File: src/rtl/count_req_arbiter.sv
// count_req_arbiter: round-robin arbiter feeding a shared saturating counter with delayed valid flag.
// Optional COUNT_ARB_LOCK_EN adds a lock input that lets the last winner keep the grant.
module count_req_arbiter #(
    parameter int NREQ  = 4,
    parameter int CW    = 4,
    parameter int LIMIT = 5
) (
    input  logic            clk,
    input  logic            rst,
    input  logic [NREQ-1:0] req,
`ifdef COUNT_ARB_LOCK_EN
    input  logic [NREQ-1:0] lock,
`endif
    input  logic            clr,
    output logic [NREQ-1:0] gnt,
    output logic [CW-1:0]   count,
    output logic            full,
    output logic            valid
);
    localparam int PW = (NREQ > 1) ? $clog2(NREQ) : 1;
    localparam logic [CW-1:0] LIM = CW'(LIMIT);
    typedef enum logic [1:0] {IDLE, GRANT, FULL} state_t;
    state_t state, state_n;
    logic [PW-1:0] ptr, ptr_n, rr_win, win, idx;
    logic [NREQ-1:0] gnt_n;
    logic [CW-1:0] count_n;
    logic gnt_any_d, hold;
    // Scan downward so the lowest offset from the pointer is the last (winning) assignment
    always_comb begin
        rr_win = ptr;
        idx = '0;
        for (int i = NREQ - 1; i >= 0; i--) begin
            idx = PW'((int'(ptr) + i) % NREQ);
            if (req[idx]) rr_win = idx;
        end
    end
`ifdef COUNT_ARB_LOCK_EN
    logic [PW-1:0] last;
    assign hold = (state == GRANT) && req[last] && lock[last];
    assign win = hold ? last : rr_win;
    always_ff @(posedge clk) begin
        if (!rst) last <= '0;
        else if (|gnt_n) last <= win;
    end
`else
    assign hold = 1'b0;
    assign win = rr_win;
`endif
    always_comb begin
        state_n = state;
        gnt_n = '0;
        count_n = count;
        ptr_n = ptr;
        if (clr) begin
            state_n = IDLE;
            count_n = '0;
        end else if (|req && count < LIM) begin
            gnt_n[win] = 1'b1;
            count_n = count + CW'(1);
            ptr_n = hold ? ptr : ((int'(win) == NREQ - 1) ? '0 : win + PW'(1));
            state_n = (count_n == LIM) ? FULL : GRANT;
        end else begin
            state_n = (state == FULL) ? FULL : IDLE;
        end
    end
    always_ff @(posedge clk) begin
        if (!rst) begin
            state <= IDLE;
            ptr <= '0;
            gnt <= '0;
            count <= '0;
            gnt_any_d <= 1'b0;
            valid <= 1'b0;
        end else begin
            state <= state_n;
            ptr <= ptr_n;
            gnt <= gnt_n;
            count <= count_n;
            gnt_any_d <= |gnt;
            valid <= gnt_any_d && (count < LIM);
        end
    end
    assign full = (state == FULL);
endmodule

File: config.mk
export PLATFORM = asap7
export DESIGN_NAME = count_req_arbiter
export DESIGN_NICKNAME = d
export VERILOG_FILES = /design/src/rtl/count_req_arbiter.sv
export SDC_FILE = /design/constraint.sdc
export NUM_CORES = 1
export LEC_CHECK = 0
export BUFFER_PORTS_ARGS = -buffer_cell BUFx4_ASAP7_75t_R
export CAP_MARGIN = 20
export CORE_MARGIN = 1
export CORE_UTILIZATION = 57
export CORNER = WC
export DETAILED_ROUTE_END_ITERATION = 16
export PLACE_DENSITY = 0.83
export SLEW_MARGIN = 5
export SYNTH_ARGS = -nofsm -noshare
export SYNTH_HDL_FRONTEND = slang
export SYNTH_SLANG_ARGS = --single-unit
File: constraint.sdc
# times in ps, capacitances in fF
create_clock -name clk -period 650 [get_ports clk]
set_input_delay 130 -clock clk [delete_from_list [all_inputs] [get_ports clk]]
set_output_delay 130 -clock clk [all_outputs]
set_load 3 [all_outputs]
Word level (Yosys, flattened, before mapping)
Cells that the tools add are included.

Register bits: 14. Output and inout bits: 10.

Bitwise logic cells: 3. Equality and inequality tests: 3. Reduce and logical (&&, ||, !) cells: 8. Mux-type cells: 18. $lt $le $gt $ge: 7. Add/subtract/negate cells: 5.

Operators with widths (number): 2-to-1 mux 2 bit (8); less-than comparator 2 x 3 -> 1 bit (second input constant) (5); binary-select mux 1 bit (select 2 bit) (4); OR reduction 4 bit (2); 2-to-1 mux 1 bit (5); adder 2 x 1 -> 2 bit (second input constant) (2); adder 2 bit (second input constant) (2); adder 4 x 1 -> 4 bit (second input constant) (1); equality test 4 x 3 -> 1 bit (second input constant) (1); less-than comparator 4 x 3 -> 1 bit (second input constant) (1); logical AND 1 bit (3); inverter 1 bit (3); OR reduction 3 bit (1); demux 1 bit (select 2 bit) (1); equality test 2 x 1 -> 1 bit (second input constant) (1); equality test 2 bit (second input constant) (1); >= comparator 2 x 1 -> 1 bit (second input constant) (1); AND reduction 2 bit (1); OR reduction 2 bit (1).

Logic depth before layout (Yosys ltp)
Gate-level depths: netlist of the first run.

Depth in word-level cells: 11. Gate-level depth with buffers: 6. Depth with buffers taken out: 4.

Worst setup path before layout of the first run
Ideal clock, no wire load.

Path kind: input-to-reg. From: input req[2]. To: register ptr[0]. Arrival time: 383.9 ps. Buffers on the path: 2. Path slack: 258.1 ps. Cell stages on the path: 6. Cell sequence: BUFx6f -> OR2x2 -> AO22x1 -> AO222x2 -> OA211x2 -> BUFx6f.

Longest elaborated chain between the ends: 8. Elaborated cells on any way between the ends: 18. Classes of those cells: add/sub: 1; eq/ne: 1; mux: 13; reduce/logical: 3.

Ends and longest elaborated chain: start, declared (line 10) `input logic [NREQ-1:0] req,`; binary-select mux 1 bit (select 2 bit) (line 34) `if (req[idx]) rr_win = idx;`; 2-to-1 mux 1 bit (not written as such) (line 34); 2-to-1 mux 2 bit (4 in series) (line 34); adder 2 x 1 -> 2 bit or equality test 2 x 1 -> 1 bit (tied branches) (line 60) `ptr_n = hold ? ptr : ((int'(win) == NREQ - 1) ? '0 : win + PW'(1));`; 2-to-1 mux 2 bit (line 60); end signal, assigned (line 76) `ptr <= ptr_n;`; end, declared (line 24) `logic [PW-1:0] ptr, ptr_n, rr_win, win, idx;`.

Parallel ways exist; a longest one is shown, timed or not. The select of a mux whose other input is x is not followed. A chain may end at the register's enable or synchronous reset.

Worst setup path in the final report of the first run
From: register count[3]. To: output count[3].

RTL lines: start, declared (line 16) `output logic [CW-1:0] count,`; start signal, assigned (line 78) `count <= count_n;`.

No word-level cell between the ends.

==> results of run 1 <==
-- logic make-up (layout without fill, tap and decap cells) --
| group | count (synthesis) | in the layout | share of synthesized area, % |
|---|---|---|---|
| AO/OA/AOI/OAI | 18 | 18 | 19.9 |
| flip-flops | 14 | 14 | 37.4 |
| XOR/XNOR | 3 | 3 | 4.41 |
| buffers and inverters | 22 | 37 | 11.9 |
| AND/OR/NAND/NOR | 30 | 30 | 26.3 |
-- critical path, stage by stage, from the launching register on --
cell and delay, ps:
DFFHQNx1 106, INVx1 29, BUFx4 49
-- registers in the layout, summed over array words and instances, names as in the netlist --
signal,cells
gnt,4
gnt_any_d,1
state,2
ptr,2
valid,1
count,4
-- power by group --
| part | internal [mW] | switching (mW) | total, mW | leakage [nW] |
|---|---|---|---|---|
| Sequential | 0.0214 | 0.000856 | 0.0223 | 37.0 |
| Combinational | 0.00529 | 0.00444 | 0.00987 | 130 |
| Clock | 0.00371 | 0.00544 | 0.00915 | 2.83 |
| Total | 0.0304 | 0.0107 | 0.0413 | 170 |
-- metal layers --
layer	global-route usage, %	part of all wire [%]	up-vias
M6	0	0	0
M1	-	-	320
M5	3.44	6.6	0
M4	2.45	7.9	12
M7	0	0	-
M2	9.85	41	368
M3	8.92	44	39
-- stage by stage --
stage	util, %	std cells	setup slack [ps]	total power, mW
floorplan	-	87	258	0.0312
global placement	73.8	129	256	0.0328
detailed placement	73.8	129	256	0.0329
CTS	75.0	132	276	0.0415
global route	75.0	132	267	0.0424
finish	75.0	132	277	0.0413
-- worst paths after layout --
kind / start / to / slack (ps) / cells after the start
hold / removal: gnt_any_d$_SDFF_PN0_ / valid$_SDFF_PN0_ / 80 / 2
hold reg to reg: gnt_any_d$_SDFF_PN0_ / valid$_SDFF_PN0_ / 80 / 2
setup / recovery: count[3]$_SDFFE_PP0P_ / count[3] / 277 / 2
setup reg to reg: ptr[1]$_SDFFE_PN0P_ / ptr[0]$_SDFFE_PN0P_ / 299 / 4
-- placed cells by master, fill, tap and decap left out, types with 3 or more instances in the layout --
master,instances
XNOR2x2,3
AO22x1,4
NOR2x1,4
DFFHQNx1,14
BUFx2,3
AND2x2,9
OA21x2,3
BUFx4,16
AND3x1,6
INVx1,18
-- cell type report --
class	count	area, sq um
fill	89	4.37
clock buffer	3	0.219
inverter	18	0.787
multi-input combinational	51	5.53
timing repair buffer	16	1.63
tap	30	0.875
sequential	14	4.08
==> impl_metrics.toml, run 1 <==
[logic_synthesis]
synth_top_area_share_pct = 37.4
syn_inst = 87
yosysMostFrequentCell = "INVx1"
synth_cell_types = 24
synth_common_cells = "18 x INVx1, 14 x DFFHQNx1, 9 x AND2x2, 6 x AND3x1"
yosysWarnings = 1
synth.top_cells.by_area = "DFFHQNx1 37%, AND2x2 7.2%, INVx1 7.2%"
synth_flop_cell = "DFFHQNx1"
syn-num-nets = 94
syn_avg_cell_area_sq_um = 0.125
yosysTopAreaCell = "DFFHQNx1"
syn_area_sq_um = 10.9
synth_seq_area_share_pct = 37.4
async_flop_share_pct = 0
ys_seq_elements = 14

[power_and_ir_drop]
peakVddDrop_mv = 1.16
leakage_nw = 170
powerDensity_nw_per_um2 = 3150

[floorplan]
dieArea_sq_um = 40.6
die_h_um = 6.37
core.rowCount = 15
initial_core_util_pct = 62.3
floorplan.core_area_sq_um = 17.5
io_pins = 17
die_w_um = 6.37

[clock_tree]
cts_tree = "built"
cts_resized = 0
cts_sinks = 14
root_buffer = "BUFx2"
cts_setup_buffers = 0
cts.clk_slew.worst_paths_ps = 35
h-tree-depth = 1
cts_hold_buf = 0
clk_latency_ps = 60
numCtsBuffers = 3
clock_path_buffers = 2

[worst_setup_path]
crit_fanout = 6
worstPathArrival_ps = 243
endpoint_kind = "primary output"
cp-start-kind = "flop"
required_ps = 520
critPathKind = "reg2out"

[timing]
final-hold-violation-count = 0
whs_ps = 79.7
period_needed_ps = 373
fmax_mhz = 2680
slew_viol_final = 0
period_share_pct = 57.4
setup_tns_ps = 0
tightest_slew_ps = 94.9
clock_skew_ps = 5.11
rsz0062_at_grt = "no"
setup_violations = 0
max_slew_margin_pct = 70.3

[routing]
avgRoutedWirePerCell_um = 1.15
drt_iter0_markers = 4
vias_per_cell = 5.60
totalWireLength_um = 152
vias = 739
drt.antenna.violating_nets = 0
drc_errors = 0
wl_m4_um = 12
wl_m3_um = 67
wl_m2_um = 62
drt_pass1_iterations = 2

[placed_design]
io_buffers = 16
placed_area_sq_um = 12.9
dp_hpwl_um = 131
gp_congestion = 0.499

[global_route]
grt_max_degree = 9
grt_usage_pct = 4.96
grt_pass1_wl_um = 259
first_global_vias = 727
grt_overflow_total = 0

[finish]
syn_to_final_growth_pct = 20.3
layout-drive-gt1-share_pct = 40.2
nets = 111
design_area_sq_um = 13.1
num_antenna_cells = 0

[hold_path]
hold_path.class = "reg2reg"

[flow_run]
drv_cap = 0

[status]
status = "finished clean"
Note: power is estimated with default switching activity, not from simulation.
==> run 2, diff against run 1 <==
--- a/config.mk
+++ b/config.mk
@@ -8,10 +8,10 @@
 export BUFFER_PORTS_ARGS = -buffer_cell BUFx4_ASAP7_75t_R
 export CAP_MARGIN = 20
 export CORE_MARGIN = 1
-export CORE_UTILIZATION = 57
+export CORE_UTILIZATION = 53
 export CORNER = WC
 export DETAILED_ROUTE_END_ITERATION = 16
-export PLACE_DENSITY = 0.83
+export PLACE_DENSITY = 0.78
 export SLEW_MARGIN = 5
 export SYNTH_ARGS = -nofsm -noshare
 export SYNTH_HDL_FRONTEND = slang
==> constraint.sdc (replaced) <==
# times in ps, capacitances in fF
create_clock -name clk -period 365 [get_ports clk]
set_input_delay 73 -clock clk [delete_from_list [all_inputs] [get_ports clk]]
set_output_delay 73 -clock clk [all_outputs]
set_load 3 [all_outputs]
==> run 2 against run 1 <==
Compared with the run above: final area increased by 3.0%; via count increased by 4.1%; largest power group unchanged; final cell count increased by 4.5%; flip-flop and latch count unchanged; hold slack got worse by 33 ps; die area increased by 5.1%; global-route usage increased by 0.53 points.
==> impl_metrics.toml, run 2 (synthesis gave the netlist of run 1 again) <==
[worst_setup_path]
critPathKind = "reg2out"
crit_path_end = "count[2]"
required_ps = 292
rr_endpoint = "gnt[0]$_SDFF_PP0_"
endpoint_kind = "primary output"
r2r_setup_slack_ps = 48
worstReg2RegStart = "count[0]$_SDFFE_PP0P_"
startpoint = "count[2]$_SDFFE_PP0P_"
crit_fanout = 4
cp-start-kind = "flop"
worstPathArrival_ps = 261
r2r_cells = 4

[clock_tree]
root_buffer = "BUFx2"
h-tree-depth = 1
cts_tree = "built"
cts_resized = 0
cts_hold_buf = 0
cts_sinks = 14
clock_path_buffers = 2
clk_latency_ps = 64
numCtsBuffers = 3
cts.clk_slew.worst_paths_ps = 43
cts_setup_buffers = 0

[routing]
drt_iter0_markers = 7
wl_m3_um = 81
vias_per_cell = 5.57
totalWireLength_um = 169
vias = 769
drt_pass1_iterations = 2
drc_errors = 0
wl_m4_um = 15
drt.antenna.violating_nets = 0
wl_m2_um = 64
avgRoutedWirePerCell_um = 1.22

[finish]
nets = 114
num_antenna_cells = 0
final_common_cell = "INVx1"
final_cell_mix = "18 x INVx1, 16 x BUFx4, 14 x DFFHQNx1"
layout-drive-gt1-share_pct = 42.5
largestRegisters = "count (4), gnt (4)"
syn_to_final_growth_pct = 23.9

[timing]
period_needed_ps = 334
setup_tns_ps = 0
fmax_mhz = 3000
slew_viol_final = 0
rsz0062_at_grt = "no"
final-hold-violation-count = 0
tightest_slew_ps = 95.0
clock_skew_ps = 6.52
max_slew_margin_pct = 70.3
setup_violations = 0
period_share_pct = 91.4

[floorplan]
die_w_um = 6.54
die_h_um = 6.54
dieArea_sq_um = 42.7
initial_core_util_pct = 56.3
floorplan.core_area_sq_um = 19.4
io_pins = 17
core.rowCount = 16

[global_route]
grt_usage_pct = 5.49
grt_overflow_total = 0
grt_max_degree = 9
first_global_vias = 755
grt_pass1_wl_um = 296

[power_and_ir_drop]
power_uw = 79.6
peakVddDrop_mv = 2.39
powerDensity_nw_per_um2 = 5890
leakage_nw = 176

[status]
status = "finished clean"

[placed_design]
dp_hpwl_um = 135
io_buffers = 16
gp_congestion = 0.481

[flow_run]
drv_cap = 0

[hold_path]
hold_path.class = "in2reg"
-- run 2: changes by cell type in the layout (fill, tap and decap cells not counted), sizes merged --
cell,change
BUF,+4
-- run 2: layout make-up --
cell class / instances / area, sq um
Multi-Input combinational cell: 51 / 5.53
Inverter: 18 / 0.787
Fill cell: 106 / 5.85
Clock buffer: 4 / 0.335
Sequential cell: 14 / 4.08
Tap cell: 32 / 0.933
Timing Repair Buffer: 19 / 1.85
-- run 2: worst min-delay path by stage --
stage	startpoint	end	slack (ps)	cells after the start
global placement	gnt_any_d$_SDFF_PN0_	valid$_SDFF_PN0_	87	2
global route	clr	count[3]$_SDFFE_PP0P_	44	3
detailed placement	gnt_any_d$_SDFF_PN0_	valid$_SDFF_PN0_	86	2
floorplan	rst	count[3]$_SDFFE_PP0P_	78	1
finish	clr	count[3]$_SDFFE_PP0P_	47	3
CTS	clr	count[3]$_SDFFE_PP0P_	48	3
-- run 2: routing by layer --
layer	global-route usage (%)	part of all wire (%)
M6	0	0
M7	0	0
M4	3.30	8.9
M5	2.77	4.1
M3	10.5	48
M2	10.5	38
-- run 2: report_power, final --
part,switching (mW),internal [mW],total (mW)
logic,0.00839,0.00967,0.0182
clock network,0.0117,0.0104,0.0222
registers,0.00120,0.0380,0.0392
-- run 2: critical path: stages (launching register included) --
cell	delay, ps
DFFHQNx1	91
BUFx2	45
INVx1	19
BUFx4	41
-- run 2: stage by stage --
step           util (%)  cells  setup WS (ps)  area, sq um  hold WS (ps)
6_report           69.8    138           31.3         13.5          46.6
2_1_floorplan         -     87           11.8         10.9          77.9
3_5_place_dp       68.1    134           28.7         13.2          86.3
3_3_place_gp       68.1    134           28.5         13.2          87.1
5_1_grt            69.8    138           19.6         13.5          44.0
4_1_cts            69.8    138           32.9         13.5          47.8
==> run 3, diff against run 2 <==
--- a/config.mk
+++ b/config.mk
@@ -11,7 +11,7 @@
 export CORE_UTILIZATION = 53
 export CORNER = WC
 export DETAILED_ROUTE_END_ITERATION = 16
-export PLACE_DENSITY = 0.78
+export PLACE_DENSITY_LB_ADDON = 0.05
 export SLEW_MARGIN = 5
 export SYNTH_ARGS = -nofsm -noshare
 export SYNTH_HDL_FRONTEND = slang
==> constraint.sdc (replaced) <==
# times in ps, capacitances in fF
create_clock -name clk -period 310 [get_ports clk]
set_input_delay 62 -clock clk [delete_from_list [all_inputs] [get_ports clk]]
set_output_delay 62 -clock clk [all_outputs]
set_load 3 [all_outputs]
==> run 3 against run 2 <==
Compared with the run above: combinational power grew 37%; die area stayed put; first-iteration DRC count grew 14%; largest power group unchanged.
==> impl_metrics.toml, run 3 (synthesis gave the netlist of run 1 again) <==
[hold_path]
hold_path.class = "in2reg"
hp-start = "clr"
worstHoldEndpoint = "count[3]$_SDFFE_PP0P_"
hold-path-cell-count = 3

[finish]
final_cells = 151
design_area_sq_um = 14.7
regArea_sq_um = 4.08
num_antenna_cells = 0
final_cell_mix = "17 x INVx1, 15 x BUFx2, 14 x DFFHQNx1, 14 x BUFx4, 8 x AND2x2"
final_common_cell = "INVx1"
largestRegisters = "count (4), gnt (4)"
syn_to_final_growth_pct = 34.4
nFillCells = 113
layout-drive-gt1-share_pct = 49.6
nets = 128
multiInputGateArea_sq_um = 5.58

[worst_setup_path]
r2r_setup_slack_ps = 12
crit_fanout = 3
critPathKind = "reg2out"
rr_endpoint = "gnt[2]$_SDFF_PP0_"
worstReg2RegStart = "ptr[1]$_SDFFE_PN0P_"
r2r_cells = 5
startpoint = "count[1]$_SDFFE_PP0P_"
endpoint_kind = "primary output"
cp-start-kind = "flop"
required_ps = 248
worstPathArrival_ps = 241

[routing]
drt_pass1_iterations = 2
drc_errors = 0
wl_m4_um = 18
avgRoutedWirePerCell_um = 1.19
top_layer = "M5"
drt.antenna.violating_nets = 0
totalWireLength_um = 179
drt_iter0_markers = 8
wl_m3_um = 91
vias_per_cell = 5.50
vias = 830
wl_m2_um = 66

[clock_tree]
clock_path_buffers = 2
root_buffer = "BUFx2"
cts.clk_slew.worst_paths_ps = 38
clk_latency_ps = 61
cts_tree = "built"
h-tree-depth = 1
cts_sinks = 14
numCtsBuffers = 3

[floorplan]
floorplan.core_area_sq_um = 19.4
initial_core_util_pct = 56.3
core.rowCount = 16
die_h_um = 6.54
dieArea_sq_um = 42.7
die_w_um = 6.54
io_pins = 17

[placed_design]
io_buffers = 16
gp_congestion = 0.520
place_inst = 143
dpl_worst_slack_ps = -8.54
placed_area_sq_um = 13.9
dp_hpwl_um = 146

[power_and_ir_drop]
leakage_nw = 198
powerDensity_nw_per_um2 = 6200
peakVddDrop_mv = 2.98

[timing]
setup_slack_ps = 6.85
final-hold-violation-count = 0
tightest_slew_ps = 79.1
period_needed_ps = 303
fmax_mhz = 3300
slew_viol_final = 0
setup_violations = 0
period_share_pct = 97.8
rsz0062_at_grt = "no"
clock_skew_ps = 6.11
max_slew_margin_pct = 75.3

[global_route]
grt_overflow_total = 0
grt_pass1_wl_um = 311
first_global_vias = 813
grt_usage_pct = 5.65
grt_max_degree = 9

[flow_run]
drv_cap = 0

[status]
status = "finished clean"
## run 3: cell count changes in the layout (fill, tap and decap cells not counted), sizes merged
cell  before  now
BUF       23   36
## run 3: per-stage QoR
stage	hold slack (ps)	util (%)	power, mW	TNS [ps]
after CTS	44.2	73.2	0.0900	0
after global routing	41.9	75.7	0.0934	0
after detailed placement	88.1	72.0	0.0716	-24.6
final	45.0	75.7	0.0909	0
after floorplan	66.9	-	0.0655	-31.4
after global placement	87.5	72.0	0.0712	-15.9
## run 3: cell type report
| class | instances | area share, % |
|---|---|---|
| multi-input combinational | 51 | 38.1 |
| sequential | 14 | 27.9 |
| timing repair buffer | 33 | 20.7 |
| tap | 32 | 6.37 |
| inverter | 18 | 5.47 |
| clock buffer | 3 | 1.49 |
## run 3: per-layer routing
metal  up-vias  GRT usage (%)
M4           7           3.30
M1         354              -
M6           0              0
M7           -              0
M3          36           11.2
M2         433           11.6
M5           0           1.43
## run 3: worst max-delay path by stage
stage	to	cells after the start
2_1_floorplan	ptr[0]$_SDFFE_PN0P_	5
3_3_place_gp	ptr[0]$_SDFFE_PN0P_	5
3_5_place_dp	ptr[0]$_SDFFE_PN0P_	5
4_1_cts	count[1]	3
5_1_grt	count[1]	3
6_report	count[1]	3
## run 3: worst max-delay path: stages, from the launching register on
cell and delay (ps):
DFFHQNx1 86, BUFx3 38, INVx1 16, BUFx4 39
## run 3: where the power goes
part | leakage [nW] | internal (mW) | switching, mW
logic | 159 | 0.0138 | 0.0109
clock network | 2.83 | 0.00778 | 0.0121
registers | 37.0 | 0.0448 | 0.00120
total | 198 | 0.0664 | 0.0243
## run 3: what timing repair did
action / in CTS / in global routing
gates resized for setup: 1 / 3
hold buffers: 0 / 0
setup endpoints to repair: 1 / 4
setup buffers: 0 / 5
